## src/rtl/uart_seq_pkg.sv

```systemverilog
// Shared types for the CoreUART byte sequencer.
// FSM state encoding, rx error bit positions, guard counter type.
package uart_seq_pkg;

    localparam int GCNT_W  = 3;
    localparam int ERR_PAR = 0;
    localparam int ERR_FRM = 1;
    localparam int ERR_OVF = 2;

    typedef logic [GCNT_W-1:0] gcnt_t;

    typedef enum logic [2:0] {
        S_IDLE = 3'd0,
        S_WR   = 3'd1,
        S_WR_G = 3'd2,
        S_RD   = 3'd3,
        S_RD_G = 3'd4
    } state_e;

endpackage

```

## src/rtl/uart_core_sequencer_if.sv

```systemverilog
// CSN/WEN/OEN byte interface of one CoreUART instance.
// master = sequencer side, slave = UART core side.
interface uart_core_sequencer_if;

    logic       UART_CSN;
    logic       UART_WEN;
    logic       UART_OEN;
    logic [7:0] UART_DATA_IN;
    logic [7:0] UART_DATA_OUT;
    logic       UART_TXRDY;
    logic       UART_RXRDY;
    logic       UART_PARITY_ERR;
    logic       UART_FRAMING_ERR;
    logic       UART_OVERFLOW;

    modport master (
        output UART_CSN,
        output UART_WEN,
        output UART_OEN,
        output UART_DATA_IN,
        input  UART_DATA_OUT,
        input  UART_TXRDY,
        input  UART_RXRDY,
        input  UART_PARITY_ERR,
        input  UART_FRAMING_ERR,
        input  UART_OVERFLOW
    );

    modport slave (
        input  UART_CSN,
        input  UART_WEN,
        input  UART_OEN,
        input  UART_DATA_IN,
        output UART_DATA_OUT,
        output UART_TXRDY,
        output UART_RXRDY,
        output UART_PARITY_ERR,
        output UART_FRAMING_ERR,
        output UART_OVERFLOW
    );

endinterface

```

## src/rtl/uart_rr_arbiter.sv

```systemverilog
// Combinational round-robin picker; search starts one past `last`.
// The pointer register lives in the parent.
module uart_rr_arbiter #(
    parameter int NUM_REQ = 2
) (
    input  logic [NUM_REQ-1:0] req,
    input  logic [1:0]         last,
    input  logic               en,
    output logic [NUM_REQ-1:0] gnt,
    output logic [1:0]         gnt_id
);

    localparam int IW = (NUM_REQ > 1) ? $clog2(NUM_REQ) : 1;

    logic [IW-1:0] idx;
    logic          found;

    always_comb begin
        gnt    = '0;
        gnt_id = last;
        found  = 1'b0;
        idx    = '0;
        for (int k = 1; k <= NUM_REQ; k++) begin
            idx = IW'((int'(last) + k) % NUM_REQ);
            if (en && !found && req[idx]) begin
                found    = 1'b1;
                gnt[idx] = 1'b1;
                gnt_id   = 2'(idx);
            end
        end
    end

endmodule

```

## src/rtl/uart_core_sequencer.sv

```systemverilog
// Sequences CoreUART strobes, round-robins TX requesters and
// drains RX bytes with error flags into a one-entry buffer.
module uart_core_sequencer
    import uart_seq_pkg::*;
#(
    parameter int NUM_REQ  = 2,
    parameter int TX_GUARD = 2,
    parameter int RX_GUARD = 2
) (
    input  logic                 CLK,
    input  logic                 RESET_N,
    input  logic [NUM_REQ-1:0]   req_valid,
    input  logic [8*NUM_REQ-1:0] req_data,
    output logic [NUM_REQ-1:0]   req_ready,
    output logic [1:0]           grant_id,
    output logic                 rx_valid,
    input  logic                 rx_ready,
    output logic [7:0]           rx_data,
    output logic [2:0]           rx_err,
    uart_core_sequencer_if.master core
);

    localparam gcnt_t TXG = gcnt_t'(TX_GUARD);
    localparam gcnt_t RXG = gcnt_t'(RX_GUARD);
    localparam gcnt_t ONE = gcnt_t'(1);

    state_e       state_q, state_d;
    gcnt_t        cnt_q, cnt_d;
    logic         csn_q, csn_d;
    logic         wen_q, wen_d;
    logic         oen_q, oen_d;
    logic [7:0]   din_q, din_d;
    logic [1:0]   gid_q, gid_d;
    logic         rxv_q, rxv_d;
    logic [7:0]   rxd_q, rxd_d;
    logic [2:0]   rxe_q, rxe_d;

    logic               rd_go;
    logic               arb_en;
    logic [NUM_REQ-1:0] gnt;
    logic [1:0]         gnt_id;
    logic [7:0]         sel;

    // RX wins the IDLE slot when the buffer is free or draining now
    assign rd_go  = core.UART_RXRDY && (!rxv_q || rx_ready);
    assign arb_en = (state_q == S_IDLE) && !rd_go && core.UART_TXRDY;

    uart_rr_arbiter #(
        .NUM_REQ (NUM_REQ)
    ) u_arb (
        .req    (req_valid),
        .last   (gid_q),
        .en     (arb_en),
        .gnt    (gnt),
        .gnt_id (gnt_id)
    );

    always_comb begin
        sel = '0;
        for (int i = 0; i < NUM_REQ; i++) begin
            if (gnt[i]) sel = req_data[8*i +: 8];
        end
    end

    always_comb begin
        state_d = state_q;
        cnt_d   = cnt_q;
        din_d   = din_q;
        gid_d   = gid_q;
        rxv_d   = rxv_q && !rx_ready;
        rxd_d   = rxd_q;
        rxe_d   = rxe_q;
        unique case (state_q)
            S_IDLE: begin
                if (rd_go) begin
                    state_d = S_RD;
                end else if (|gnt) begin
                    state_d = S_WR;
                    din_d   = sel;
                    gid_d   = gnt_id;
                end
            end
            S_WR: begin
                state_d = S_WR_G;
                cnt_d   = TXG;
            end
            S_RD: begin
                state_d        = S_RD_G;
                cnt_d          = RXG;
                rxv_d          = 1'b1;
                rxd_d          = core.UART_DATA_OUT;
                rxe_d[ERR_PAR] = core.UART_PARITY_ERR;
                rxe_d[ERR_FRM] = core.UART_FRAMING_ERR;
                rxe_d[ERR_OVF] = core.UART_OVERFLOW;
            end
            S_WR_G, S_RD_G: begin
                cnt_d = cnt_q - ONE;
                if (cnt_q == ONE) state_d = S_IDLE;
            end
            default: state_d = S_IDLE;
        endcase
        // strobes follow the next state so they are registered
        csn_d = !((state_d == S_WR) || (state_d == S_RD));
        wen_d = (state_d != S_WR);
        oen_d = (state_d != S_RD);
    end

    always_ff @(posedge CLK or negedge RESET_N) begin
        if (!RESET_N) begin
            state_q <= S_IDLE;
            cnt_q   <= '0;
            csn_q   <= 1'b1;
            wen_q   <= 1'b1;
            oen_q   <= 1'b1;
            din_q   <= '0;
            gid_q   <= 2'(NUM_REQ - 1);
            rxv_q   <= 1'b0;
            rxd_q   <= '0;
            rxe_q   <= '0;
        end else begin
            state_q <= state_d;
            cnt_q   <= cnt_d;
            csn_q   <= csn_d;
            wen_q   <= wen_d;
            oen_q   <= oen_d;
            din_q   <= din_d;
            gid_q   <= gid_d;
            rxv_q   <= rxv_d;
            rxd_q   <= rxd_d;
            rxe_q   <= rxe_d;
        end
    end

    assign req_ready         = gnt;
    assign grant_id          = gid_q;
    assign rx_valid          = rxv_q;
    assign rx_data           = rxd_q;
    assign rx_err            = rxe_q;
    assign core.UART_CSN     = csn_q;
    assign core.UART_WEN     = wen_q;
    assign core.UART_OEN     = oen_q;
    assign core.UART_DATA_IN = din_q;

endmodule

```

## src/flat_wrapper.sv

```systemverilog
// flat-port wrapper written by rule: the top's interface ports become plain ports
module uart_core_sequencer_flat import uart_seq_pkg::*;
#(
    parameter int NUM_REQ  = 2,
    parameter int TX_GUARD = 2,
    parameter int RX_GUARD = 2
)
  (CLK, RESET_N, req_valid, req_data, req_ready, grant_id, rx_valid, rx_ready, rx_data, rx_err, core_UART_CSN, core_UART_WEN, core_UART_OEN, core_UART_DATA_IN, core_UART_DATA_OUT, core_UART_TXRDY, core_UART_RXRDY, core_UART_PARITY_ERR, core_UART_FRAMING_ERR, core_UART_OVERFLOW);
  uart_core_sequencer_if core_i ();
  input  logic CLK;
  input  logic RESET_N;
  input  logic [NUM_REQ-1:0] req_valid;
  input  logic [8*NUM_REQ-1:0] req_data;
  output logic [NUM_REQ-1:0] req_ready;
  output logic [1:0] grant_id;
  output logic rx_valid;
  input  logic rx_ready;
  output logic [7:0] rx_data;
  output logic [2:0] rx_err;
  output wire logic [$bits(core_i.UART_CSN)-1:0] core_UART_CSN;
  output wire logic [$bits(core_i.UART_WEN)-1:0] core_UART_WEN;
  output wire logic [$bits(core_i.UART_OEN)-1:0] core_UART_OEN;
  output wire logic [$bits(core_i.UART_DATA_IN)-1:0] core_UART_DATA_IN;
  input wire logic [$bits(core_i.UART_DATA_OUT)-1:0] core_UART_DATA_OUT;
  input wire logic [$bits(core_i.UART_TXRDY)-1:0] core_UART_TXRDY;
  input wire logic [$bits(core_i.UART_RXRDY)-1:0] core_UART_RXRDY;
  input wire logic [$bits(core_i.UART_PARITY_ERR)-1:0] core_UART_PARITY_ERR;
  input wire logic [$bits(core_i.UART_FRAMING_ERR)-1:0] core_UART_FRAMING_ERR;
  input wire logic [$bits(core_i.UART_OVERFLOW)-1:0] core_UART_OVERFLOW;
  assign core_UART_CSN = core_i.UART_CSN;
  assign core_UART_WEN = core_i.UART_WEN;
  assign core_UART_OEN = core_i.UART_OEN;
  assign core_UART_DATA_IN = core_i.UART_DATA_IN;
  assign core_i.UART_DATA_OUT = core_UART_DATA_OUT;
  assign core_i.UART_TXRDY = core_UART_TXRDY;
  assign core_i.UART_RXRDY = core_UART_RXRDY;
  assign core_i.UART_PARITY_ERR = core_UART_PARITY_ERR;
  assign core_i.UART_FRAMING_ERR = core_UART_FRAMING_ERR;
  assign core_i.UART_OVERFLOW = core_UART_OVERFLOW;
  uart_core_sequencer #(.NUM_REQ(NUM_REQ), .TX_GUARD(TX_GUARD), .RX_GUARD(RX_GUARD)) u_core (.CLK(CLK), .RESET_N(RESET_N), .req_valid(req_valid), .req_data(req_data), .req_ready(req_ready), .grant_id(grant_id), .rx_valid(rx_valid), .rx_ready(rx_ready), .rx_data(rx_data), .rx_err(rx_err), .core(core_i));
endmodule
```

## config.mk

```make
export PLATFORM = ihp-sg13g2
export DESIGN_NAME = uart_core_sequencer_flat
export DESIGN_NICKNAME = d
export VERILOG_FILES = /design/src/rtl/uart_seq_pkg.sv /design/src/rtl/uart_core_sequencer_if.sv /design/src/rtl/uart_rr_arbiter.sv /design/src/rtl/uart_core_sequencer.sv /design/src/flat_wrapper.sv
export SDC_FILE = /design/constraint.sdc
export NUM_CORES = 1
export LEC_CHECK = 0
export ABC_AREA = 1
export ABC_CLOCK_PERIOD_IN_PS = 3040
export BUFFER_PORTS_ARGS = -buffer_cell sg13g2_buf_4
export CORE_ASPECT_RATIO = 1.4
export CORE_MARGIN = 20
export CORE_UTILIZATION = 42
export CTS_BUF_LIST = sg13g2_buf_2 sg13g2_buf_4 sg13g2_buf_8
export CTS_CLUSTER_DIAMETER = 100
export DETAILED_ROUTE_END_ITERATION = 16
export PLACE_DENSITY = 0.72
export SLEW_MARGIN = 40
export SYNTH_ARGS = -nofsm -noshare
export SYNTH_HDL_FRONTEND = slang
export SYNTH_HIERARCHICAL = 1
export SYNTH_SLANG_ARGS = --single-unit
```

## constraint.sdc

```tcl
create_clock -name CLK -period 3.04 [get_ports CLK]
set_input_delay 0.152 -clock CLK [delete_from_list [all_inputs] [get_ports CLK]]
set_output_delay 0.152 -clock CLK [all_outputs]
set_load 0.02 [all_outputs]
```

==> results.md, run 1 <==
* Status: finished, final reports clean
* CP cell instances: nor2_2, nand2_2, nor3_1, nand2_1, a21oi_1, inv_1, a21oi_2, nand3_1, buf_1, nand2_2, nand2_2
* Yosys cell types at 24
* Tcrit/Tclk final at 0.579
* Peak VDD IR at 2.59 mV
* Reg area at about 1500 sq um
* Delay-heaviest family, CP: simple AND/OR/NAND/NOR gates
* R2R Path End: u_core/core.UART_DATA_IN[7]
* Initial antenna violation count at 0
* Layout cell share with drive strength beyond 1 at 0.437
* Dominant cell type by area after synthesis: dfrbpq_1
* Synthesis Warnings at 5
* Commonest non-fill, non-tap cell in the layout: buf_4
* Via count at 1307
* Final hold vios at 0
* Critical Path AT at 1.86 ns
* Worst-skew pair later-pin latency at 0.21 ns
* Post-Syn Area at 2820 sq um
* Critical path class: reg -> reg
* Vias in the first global route at 1412
* GR Overflow Total at 0
* Pre-CTS WS at ~1.3 ns
* CP max stage delay at 0.23 ns
* FF+latch count, synth at 31
* Nature of the critical path startpoint: register
* Area growth syn-to-layout at 35.6%
* Post-DRT Antenna Nets at 0
* TNS Setup at 0 ns
* Largest net degree at the start of global routing at 9
* Setup bufs post-CTS at 0
* # fillers at between 300 and 400
* H-tree Lvls at 3
* Pins Over Slew Limit at 0
* Commonest cells after routing, fill and taps aside: buf_4, dfrbpq_1, nand2_2
* R2R depth at 11
* Io pins at 61
* Crit path from: u_core/state_q[2]
* Max-fanout violation count at 0
* Worst EP required at 3.14 ns
* R2R Path Start: u_core/state_q[2]
* RSZ-0062 raised after global routing: false
* Hold wc startpoint: core_UART_DATA_OUT[5]
* Levels on crit path at 11
* Placer's final routability congestion estimate at 0.585
* Detailed Route Iter0 Violations at 45
* Final wirelength at 5650 microns
* Worst reg-to-reg setup slack at 1.28 ns
* IO buf count at 60
* DRC viols at 0
* Row count at 24
* Global-route wire length before repair at between 9000 and 10000 microns
* Mean routed wirelength per cell at 23.8 microns
* Die W at 109 microns
* Slowest stage cell, crit path: nor3_1
* Mean Syn Cell Area at approximately 17 sq um
* Final setup violating endpoints at 0
* Achievable Freq at 0.568 GHz
* Core area at ~6200 sq um
* GRT Util Overall at 0.0559
* Area contributors post-synth: dfrbpq_1, nand2_2, mux2_1, o21ai_1, inv_1
* Multi-input logic area at 1070 sq um
* CTS clk-pin slew, worst paths at 0.04 ns
* Post-synthesis sequential area ratio at 0.538
* Min Hold Slack at 0.129 ns
* Final nets at 273
* DR vias/cell at ~5.5
* Relative slew margins at 0.903
* Static leakage at 181 nW
* Starting Density at 0.453
* CP bufs+invs at 2
* Post-synth top area share at 0.538
* HPWL Detailed at 4820 microns
* CTS tree: built
* Mapped Nets at 198
* Worst-Margin Slew at between 0.2 and 0.25 ns
* CTS Buf Count at 9
* Setup Skew at 0.00483 ns
* Worst setup endpoint: u_core/core.UART_DATA_IN[7]
* Clk buf depth at 2
* Worst setup EP type: register
* Pwr dens at 423 nW/um^2
* Max-Cap Viols at 0
* Top cell by count, worst path: nand2_2
* Post-CTS Resized at 0
* ANT cells at 0
* CTS root buffer: buf_4
* PnR worst setup slack at 1.28 ns
* Die Ht at 137 microns
* CTS Sinks at 31
* Fin crit period at ~1.8 ns
* Tap cells at 0
* Critical Path Fanout Max at 8
* Die area at 15000 sq um
* Cts hold-fix bufs at 0
* TritonRoute pass-1 iters at 4
* Hold crit path type: in -> reg
* Number of cells produced by synthesis at 164
## cells in the mapped netlist (all sizes together)
| cell type | n |
|---|---|
| a21oi | 5 |
| buf | 6 |
| dfrbpq | 31 |
| inv | 26 |
| mux2 | 11 |
| nand2 | 41 |
| nand2b | 3 |
| nand3 | 5 |
| nand4 | 10 |
| nor2 | 7 |
| nor2b | 2 |
| nor3 | 2 |
| o21ai | 14 |
| xnor2 | 1 |
## layout make-up
cell class / count / area share
clock buffer: 9 / 0.0341
clock inverter: 1 / 0.00142
inverter: 26 / 0.0408
multi-input combinational: 101 / 0.280
sequential: 31 / 0.397
timing repair buffer: 70 / 0.247
## worst register-to-register path, stage delays in order, from the launching register on
cell      delay (ns)
dfrbpq_1        0.20
nor2_2          0.08
nand2_2         0.08
nor3_1          0.23
nand2_1         0.15
a21oi_1         0.18
inv_1           0.07
a21oi_2         0.12
nand3_1         0.21
buf_1           0.22
nand2_2         0.06
nand2_2         0.04
## flip-flops by register name, summed over array words and instances, names as in the netlist
register	cells
u_core/core.UART_DATA_IN	8
u_core/rx_valid	1
u_core/core.UART_WEN	1
u_core/state_q	3
u_core/core.UART_CSN	1
u_core/rx_err	3
u_core/core.UART_OEN	1
u_core/cnt_q	3
u_core/grant_id	2
u_core/rx_data	8
## stage by stage
stage | cells | instance area [sq um] | total power, mW | utilization
6_report | 238 | 3830 | 1.62 | 0.615
5_1_grt | 238 | 3830 | 1.71 | 0.615
4_1_cts | 238 | 3830 | 1.63 | 0.615
3_5_place_dp | 228 | 3690 | 1.43 | 0.593
3_3_place_gp | 228 | 3690 | 1.41 | 0.593
2_1_floorplan | 164 | 2820 | 1.19 | -
## how the worst min path moves through the flow
stage / endpoint / slack (ns) / cells after the start
after floorplan: u_core/cnt_q[0] / 0.25 / 0
after global placement: u_core/core.UART_DATA_IN[6] / 0.28 / 2
after detailed placement: u_core/core.UART_DATA_IN[4] / 0.29 / 2
after CTS: u_core/rx_data[0] / 0.12 / 2
after global routing: u_core/rx_data[5] / 0.10 / 2
final: u_core/rx_data[5] / 0.13 / 2
## per-layer routing
layer	GRT usage	wire length (microns)
Metal2	0.128	2710
Metal3	0.0986	2910
Metal4	0	31
Metal5	0	0
## power by group
group          internal (mW)  switching [mW]
registers              0.779          0.0610
logic                  0.274           0.305
clock network          0.109          0.0897
## cells by family (layout without fill, tap and decap cells)
kind of cell | after synthesis | count (layout) | share of synthesized area
xor+xnor | 1 | 1 | 0.00514
flops | 31 | 31 | 0.538
compound gates | 19 | 19 | 0.0630
mux | 11 | 11 | 0.0707
buf+inv | 32 | 106 | 0.0817
simple gates | 70 | 70 | 0.241
Power figures use the tool's default switching activity.
==> run 2: changes to the inputs <==
--- a/config.mk
+++ b/config.mk
@@ -6,7 +6,7 @@
 export NUM_CORES = 1
 export LEC_CHECK = 0
 export ABC_AREA = 1
-export ABC_CLOCK_PERIOD_IN_PS = 3040
+export ABC_CLOCK_PERIOD_IN_PS = 1650
 export BUFFER_PORTS_ARGS = -buffer_cell sg13g2_buf_4
 export CORE_ASPECT_RATIO = 1.4
 export CORE_MARGIN = 20
==> constraint.sdc (replaced) <==
create_clock -name CLK -period 1.65 [get_ports CLK]
set_input_delay 0.0825 -clock CLK [delete_from_list [all_inputs] [get_ports CLK]]
set_output_delay 0.0825 -clock CLK [all_outputs]
set_load 0.02 [all_outputs]
==> results.md, run 2 (synthesis results as in run 1) <==
* Seq pwr share at 0.518
* Worst setup EP type: register
* Final setup violating endpoints at 0
* Area growth syn-to-layout at 36.3%
* R2R Path Start: u_core/rx_valid
* Worst setup endpoint: u_core/core.UART_DATA_IN[7]
* Top cell by count, worst path: nand2_2
* Commonest cells after routing, fill and taps aside: buf_4, dfrbpq_1, nand2_2
* CTS Buf Count at 9
* Row count at 24
* CTS Sinks at 31
* Starting Density at 0.453
* H-tree Lvls at 3
* Achievable Freq at 0.656 GHz
* CTS root buffer: buf_4
* Die area at around 15000 sq um
* Detailed Route Iter0 Violations at 80
* TNS Setup at 0 ns
* Peak VDD IR at around 2.6 mV
* Commonest non-fill, non-tap cell in the layout: buf_4
* IO buf count at 60
* Final wirelength at ~5700 microns
* Fin crit period at about 1.5 ns
* CTS clk-pin slew, worst paths at 0.04 ns
* Setup bufs post-CTS at 0
* Vias in the first global route at roughly 1400
* Comb power frac at 0.360
* Delay-heaviest family, CP: simple AND/OR/NAND/NOR gates
* Worst reg-to-reg setup slack at 0.13 ns
* Worst EP required at between 1.5 and 2 ns
* Io pins at 61
* Static leakage at approximately 180 nW
* Critical Path AT at 1.62 ns
* Critical Path Fanout Max at 8
* GR Overflow Total at 0
* Placer's final routability congestion estimate at 0.578
* DR vias/cell at between 5 and 6
* Via count at 1316
* Final hold vios at 0
* DP Cell Count at 229
* Pins Over Slew Limit at 0
* CTS tree: built
* Relative slew margins at 0.907
* Max-fanout violation count at 0
* # fillers at 319
* CP max stage delay at 0.19 ns
* Pwr dens at 776 nW/um^2
* Layout cell share with drive strength beyond 1 at 0.448
* Max-Cap Viols at 0
* Largest net degree at the start of global routing at 9
* CP bufs+invs at 3
* TritonRoute pass-1 iters at 4
* Status: finished, final reports clean
* R2R Path End: u_core/core.UART_DATA_IN[7]
* Switching power at 840 uW
* Internal power at approximately 2.1 mW
* Final core utilization at 0.617
* Clock power frac at 0.121
* Levels on crit path at 12
* Post-CTS Resized at 1
* Initial antenna violation count at 0
* Cts hold-fix bufs at 0
* Worst-Margin Slew at 0.233 ns
* Setup Skew at between 0.0015 and 0.002 ns
* Global-route wire length before repair at 9010 microns
* Post-DRT Antenna Nets at 0
* Clk buf depth at 2
* Tcrit/Tclk final at 0.924
* CP cell instances: inv_1, nor2_1, nor2b_1, nor3_2, nand2_1, a21oi_1, inv_2, a21oi_2, nand3_1, buf_2, nand2_2, nand2_2
* Core area at roughly 6200 sq um
* HPWL Detailed at a little under 5000 microns
* Final nets at 274
* RSZ-0062 raised after global routing: false
* DRC viols at 0
* Hold crit path type: in -> reg
* Switching Fraction at 0.282
* Nature of the critical path startpoint: register
* R2R depth at 12
* GRT Util Overall at 0.0557
* Tap cells at 0
* Worst-skew pair later-pin latency at roughly 0.21 ns
* Mean routed wirelength per cell at about 24 microns
* ANT cells at 0
* Die W at approximately 110 microns
* Finished Layout Cells at 239
* Die Ht at 137 microns
* Critical path class: reg -> reg
* Crit path from: u_core/rx_valid
* Slowest stage cell, crit path: dfrbpq_1
==> run 2: final cells by class <==
type,count,area [sq um],share of cell area
Multi-Input combinational cell,101,1080,0.281
Clock inverter,1,5.44,0.00142
Timing Repair Buffer,71,954,0.248
Clock buffer,9,131,0.0340
Sequential cell,31,1520,0.395
Inverter,26,156,0.0406
==> run 2: per-layer routing <==
layer	vias up	global-route usage	wire, microns
Metal1	702	-	-
Metal2	602	0.131	2800
Metal3	12	0.0953	2850
Metal4	0	0	33
Metal5	-	0	0
==> run 2: stage by stage <==
step / instance area, sq um / power (mW) / hold WS (ns) / worst slack (ns)
finish: 3840 / 2.98 / 0.0601 / 0.126
CTS: 3840 / 3.01 / 0.0471 / 0.0909
detailed placement: 3700 / 2.63 / 0.279 / 0.0103
floorplan: 2820 / 2.19 / 0.180 / 0.0344
global placement: 3700 / 2.59 / 0.279 / 0.127
global route: 3840 / 3.14 / 0.0338 / 0.000742
==> run 2: worst min path at each step <==
stage,end,startpoint,cells past startpoint
2_1_floorplan,u_core/cnt_q[0],RESET_N,0
3_5_place_dp,u_core/rx_err[0],core_UART_PARITY_ERR,2
6_report,u_core/rx_err[0],core_UART_PARITY_ERR,2
5_1_grt,u_core/rx_err[0],core_UART_PARITY_ERR,2
4_1_cts,u_core/rx_err[0],core_UART_PARITY_ERR,2
3_3_place_gp,u_core/core.UART_DATA_IN[2],u_core/core.UART_DATA_IN[2],2
==> run 2: power by group through the flow <==
stage               clock network, mW  logic (mW)  registers (mW)
finish                          0.362        1.08            1.55
floorplan                           0       0.547            1.64
global placement                    0        1.04            1.55
detailed placement                  0        1.07            1.56
CTS                             0.374        1.08            1.55
global route                    0.400        1.17            1.57
==> run 2: worst reg2reg max path: stages (launching register included) <==
cell and delay, ns:
dfrbpq_1 0.19, inv_1 0.04, nor2_1 0.09, nor2b_1 0.08, nor3_2 0.13, nand2_1 0.14, a21oi_1 0.18, inv_2 0.07
a21oi_2 0.12, nand3_1 0.13, buf_2 0.16, nand2_2 0.05, nand2_2 0.04
==> run 3: changes to the inputs <==
--- a/config.mk
+++ b/config.mk
@@ -14,6 +14,7 @@
 export CTS_BUF_LIST = sg13g2_buf_2 sg13g2_buf_4 sg13g2_buf_8
 export CTS_CLUSTER_DIAMETER = 100
 export DETAILED_ROUTE_END_ITERATION = 16
+export GPL_TIMING_DRIVEN = 0
 export PLACE_DENSITY = 0.72
 export SLEW_MARGIN = 40
 export SYNTH_ARGS = -nofsm -noshare
==> results.md, run 3 (synthesis results as in run 1) <==
* Starting Density at 0.453
* Top Usage Layer GRT: Metal2
* Die W at ~110 microns
* Detailed Route Iter0 Violations at 70
* Metal4 routed WL at 94 microns
* Row count at 24
* Vias in the first global route at 1455
* TritonRoute pass-1 iters at 4
* Hold crit path type: in -> reg
* Nature of the critical path startpoint: register
* Core area at around 6200 sq um
* Pwr dens at around 760 nW/um^2
* CTS root buffer: buf_4
* Final setup violating endpoints at 0
* Cts hold-fix bufs at 0
* Seq pwr share at 0.503
* DR vias/cell at 5.47
* Clock power frac at 0.118
* Pre-CTS WS at -0.372 ns
* Commonest cells after routing, fill and taps aside: buf_4, dfrbpq_1, nand2_2
* Static leakage at 171 nW
* Internal power at 2.20 mW
* Worst EP required at around 1.7 ns
* Critical path class: reg -> reg
* GR Overflow Total at 0
* Status: finished, final reports clean
* Die area at 15000 sq um
* DRC viols at 0
* Via count at between 1000 and 1500
* ANT cells at 0
* Worst-Margin Slew at roughly 0.24 ns
* Switching power at roughly 900 uW
* Worst setup EP type: register
* Worst-skew pair later-pin latency at 0.21 ns
* Min Hold Slack at roughly 0.063 ns
* CTS Sinks at 31
* Switching Fraction at 0.286
* H-tree Lvls at 3
* Relative slew margins at 0.904
* Io pins at 61
* Setup Skew at between 0.003 and 0.004 ns
* Tcrit/Tclk final at 0.952
* Final nets at 290
* Metal2 Routed Length at 3250 microns
* CTS Buf Count at 9
* Commonest non-fill, non-tap cell in the layout: buf_4
* Placer's final routability congestion estimate at 0.592
* IO buf count at 60
* Largest net degree at the start of global routing at 9
* Area growth syn-to-layout at 42.9%
* CTS clk-pin slew, worst paths at ~0.04 ns
* GRT Metal3 Usage at 0.0946
* Metal3 WL at 2840 microns
* Comb power frac at 0.378
* Achievable Freq at between 0.6 and 0.7 GHz
* Clk buf depth at 2
* Initial antenna violation count at 0
* Critical Path Fanout Max at 8
* Peak VDD IR at 5.99 mV
* CTS tree: built
* Layout cell share with drive strength beyond 1 at 0.467
* Pins Over Slew Limit at 0
* Fin crit period at ~1.6 ns
* Metal2 Usage GRT at 0.148
* Metal4 global-route usage at 0.00190
* Final hold vios at 0
* Post-DRT Antenna Nets at 0
* PnR worst setup slack at roughly 0.080 ns
* GRT Util Overall at 0.0594
* Final wirelength at 6180 microns
* Max-Cap Viols at 0
* HPWL Detailed at just over 5000 microns
* Die Ht at between 100 and 150 microns
* Max-fanout violation count at 0
* Mean routed wirelength per cell at 24.2 microns
* Tap cells at 0
* Critical Path AT at 1.66 ns
* Global-route wire length before repair at 9580 microns
## run 3: cell type report
cell class	count	area [sq um]
multi-input combinational	101	1100
sequential	31	1520
buffer	6	74.4
inverter	26	156
fill	310	2200
clock inverter	1	5.44
clock buffer	9	131
timing repair buffer	81	1050
## run 3: path summary, 6_finish.rpt
path,endpoint,cells past startpoint,slack (ns),startpoint
hold / removal,u_core/rx_err[1],2,0.06,core_UART_FRAMING_ERR
setup / recovery,u_core/grant_id[1],13,0.08,u_core/state_q[2]
hold reg to reg,u_core/core.UART_DATA_IN[1],2,0.29,u_core/core.UART_DATA_IN[1]
setup reg to reg,u_core/grant_id[1],13,0.08,u_core/state_q[2]
min in group asynchronous,u_core/rx_err[2],2,0.21,RESET_N
max in group asynchronous,u_core/state_q[0],4,0.88,RESET_N
## run 3: routing by layer
layer   up-vias  part of all wire
Metal1      733                 -
Metal2      645              0.53
Metal3       16              0.46
Metal4        0             0.015
Metal5        -                 0
## run 3: what timing repair did
| item | 4_1_cts | 5_1_grt |
|---|---|---|
| endpoints found under the setup margin | 13 | 9 |
| gates resized for setup | 8 | 4 |
| setup buffers | 5 | 5 |
| pin swaps | 3 | 3 |
| hold endpoints to repair | 0 | 0 |
## run 3: power by group through the flow
stage          registers, mW  logic (mW)  clock network [mW]
5_1_grt                 1.57        1.26               0.398
3_3_place_gp            1.55        1.06                   0
2_1_floorplan           1.64       0.547                   0
4_1_cts                 1.55        1.15               0.374
6_report                1.55        1.16               0.363
3_5_place_dp            1.56        1.12                   0
## run 3: critical path, cell delays in order, from the launching register on
cell,delay (ns)
dfrbpq_1,0.21
nor2_2,0.09
nand2_2,0.08
nor3_2,0.12
nand2_2,0.08
a21oi_2,0.08
buf_4,0.11
buf_4,0.10
inv_2,0.05
a21oi_2,0.09
buf_2,0.11
buf_4,0.11
nand4_1,0.17
nand2_2,0.06
## run 3: metrics by stage
stage | power [mW] | util | cells | setup TNS, ns | cell area [sq um]
detailed placement | 2.68 | 0.606 | 235 | -3.65 | 3770
global placement | 2.60 | 0.593 | 224 | 0 | 3690
finish | 3.08 | 0.647 | 255 | 0 | 4030
floorplan | 2.19 | - | 164 | 0 | 2820
CTS | 3.07 | 0.638 | 250 | 0 | 3980
global route | 3.23 | 0.647 | 255 | -0.00661 | 4030
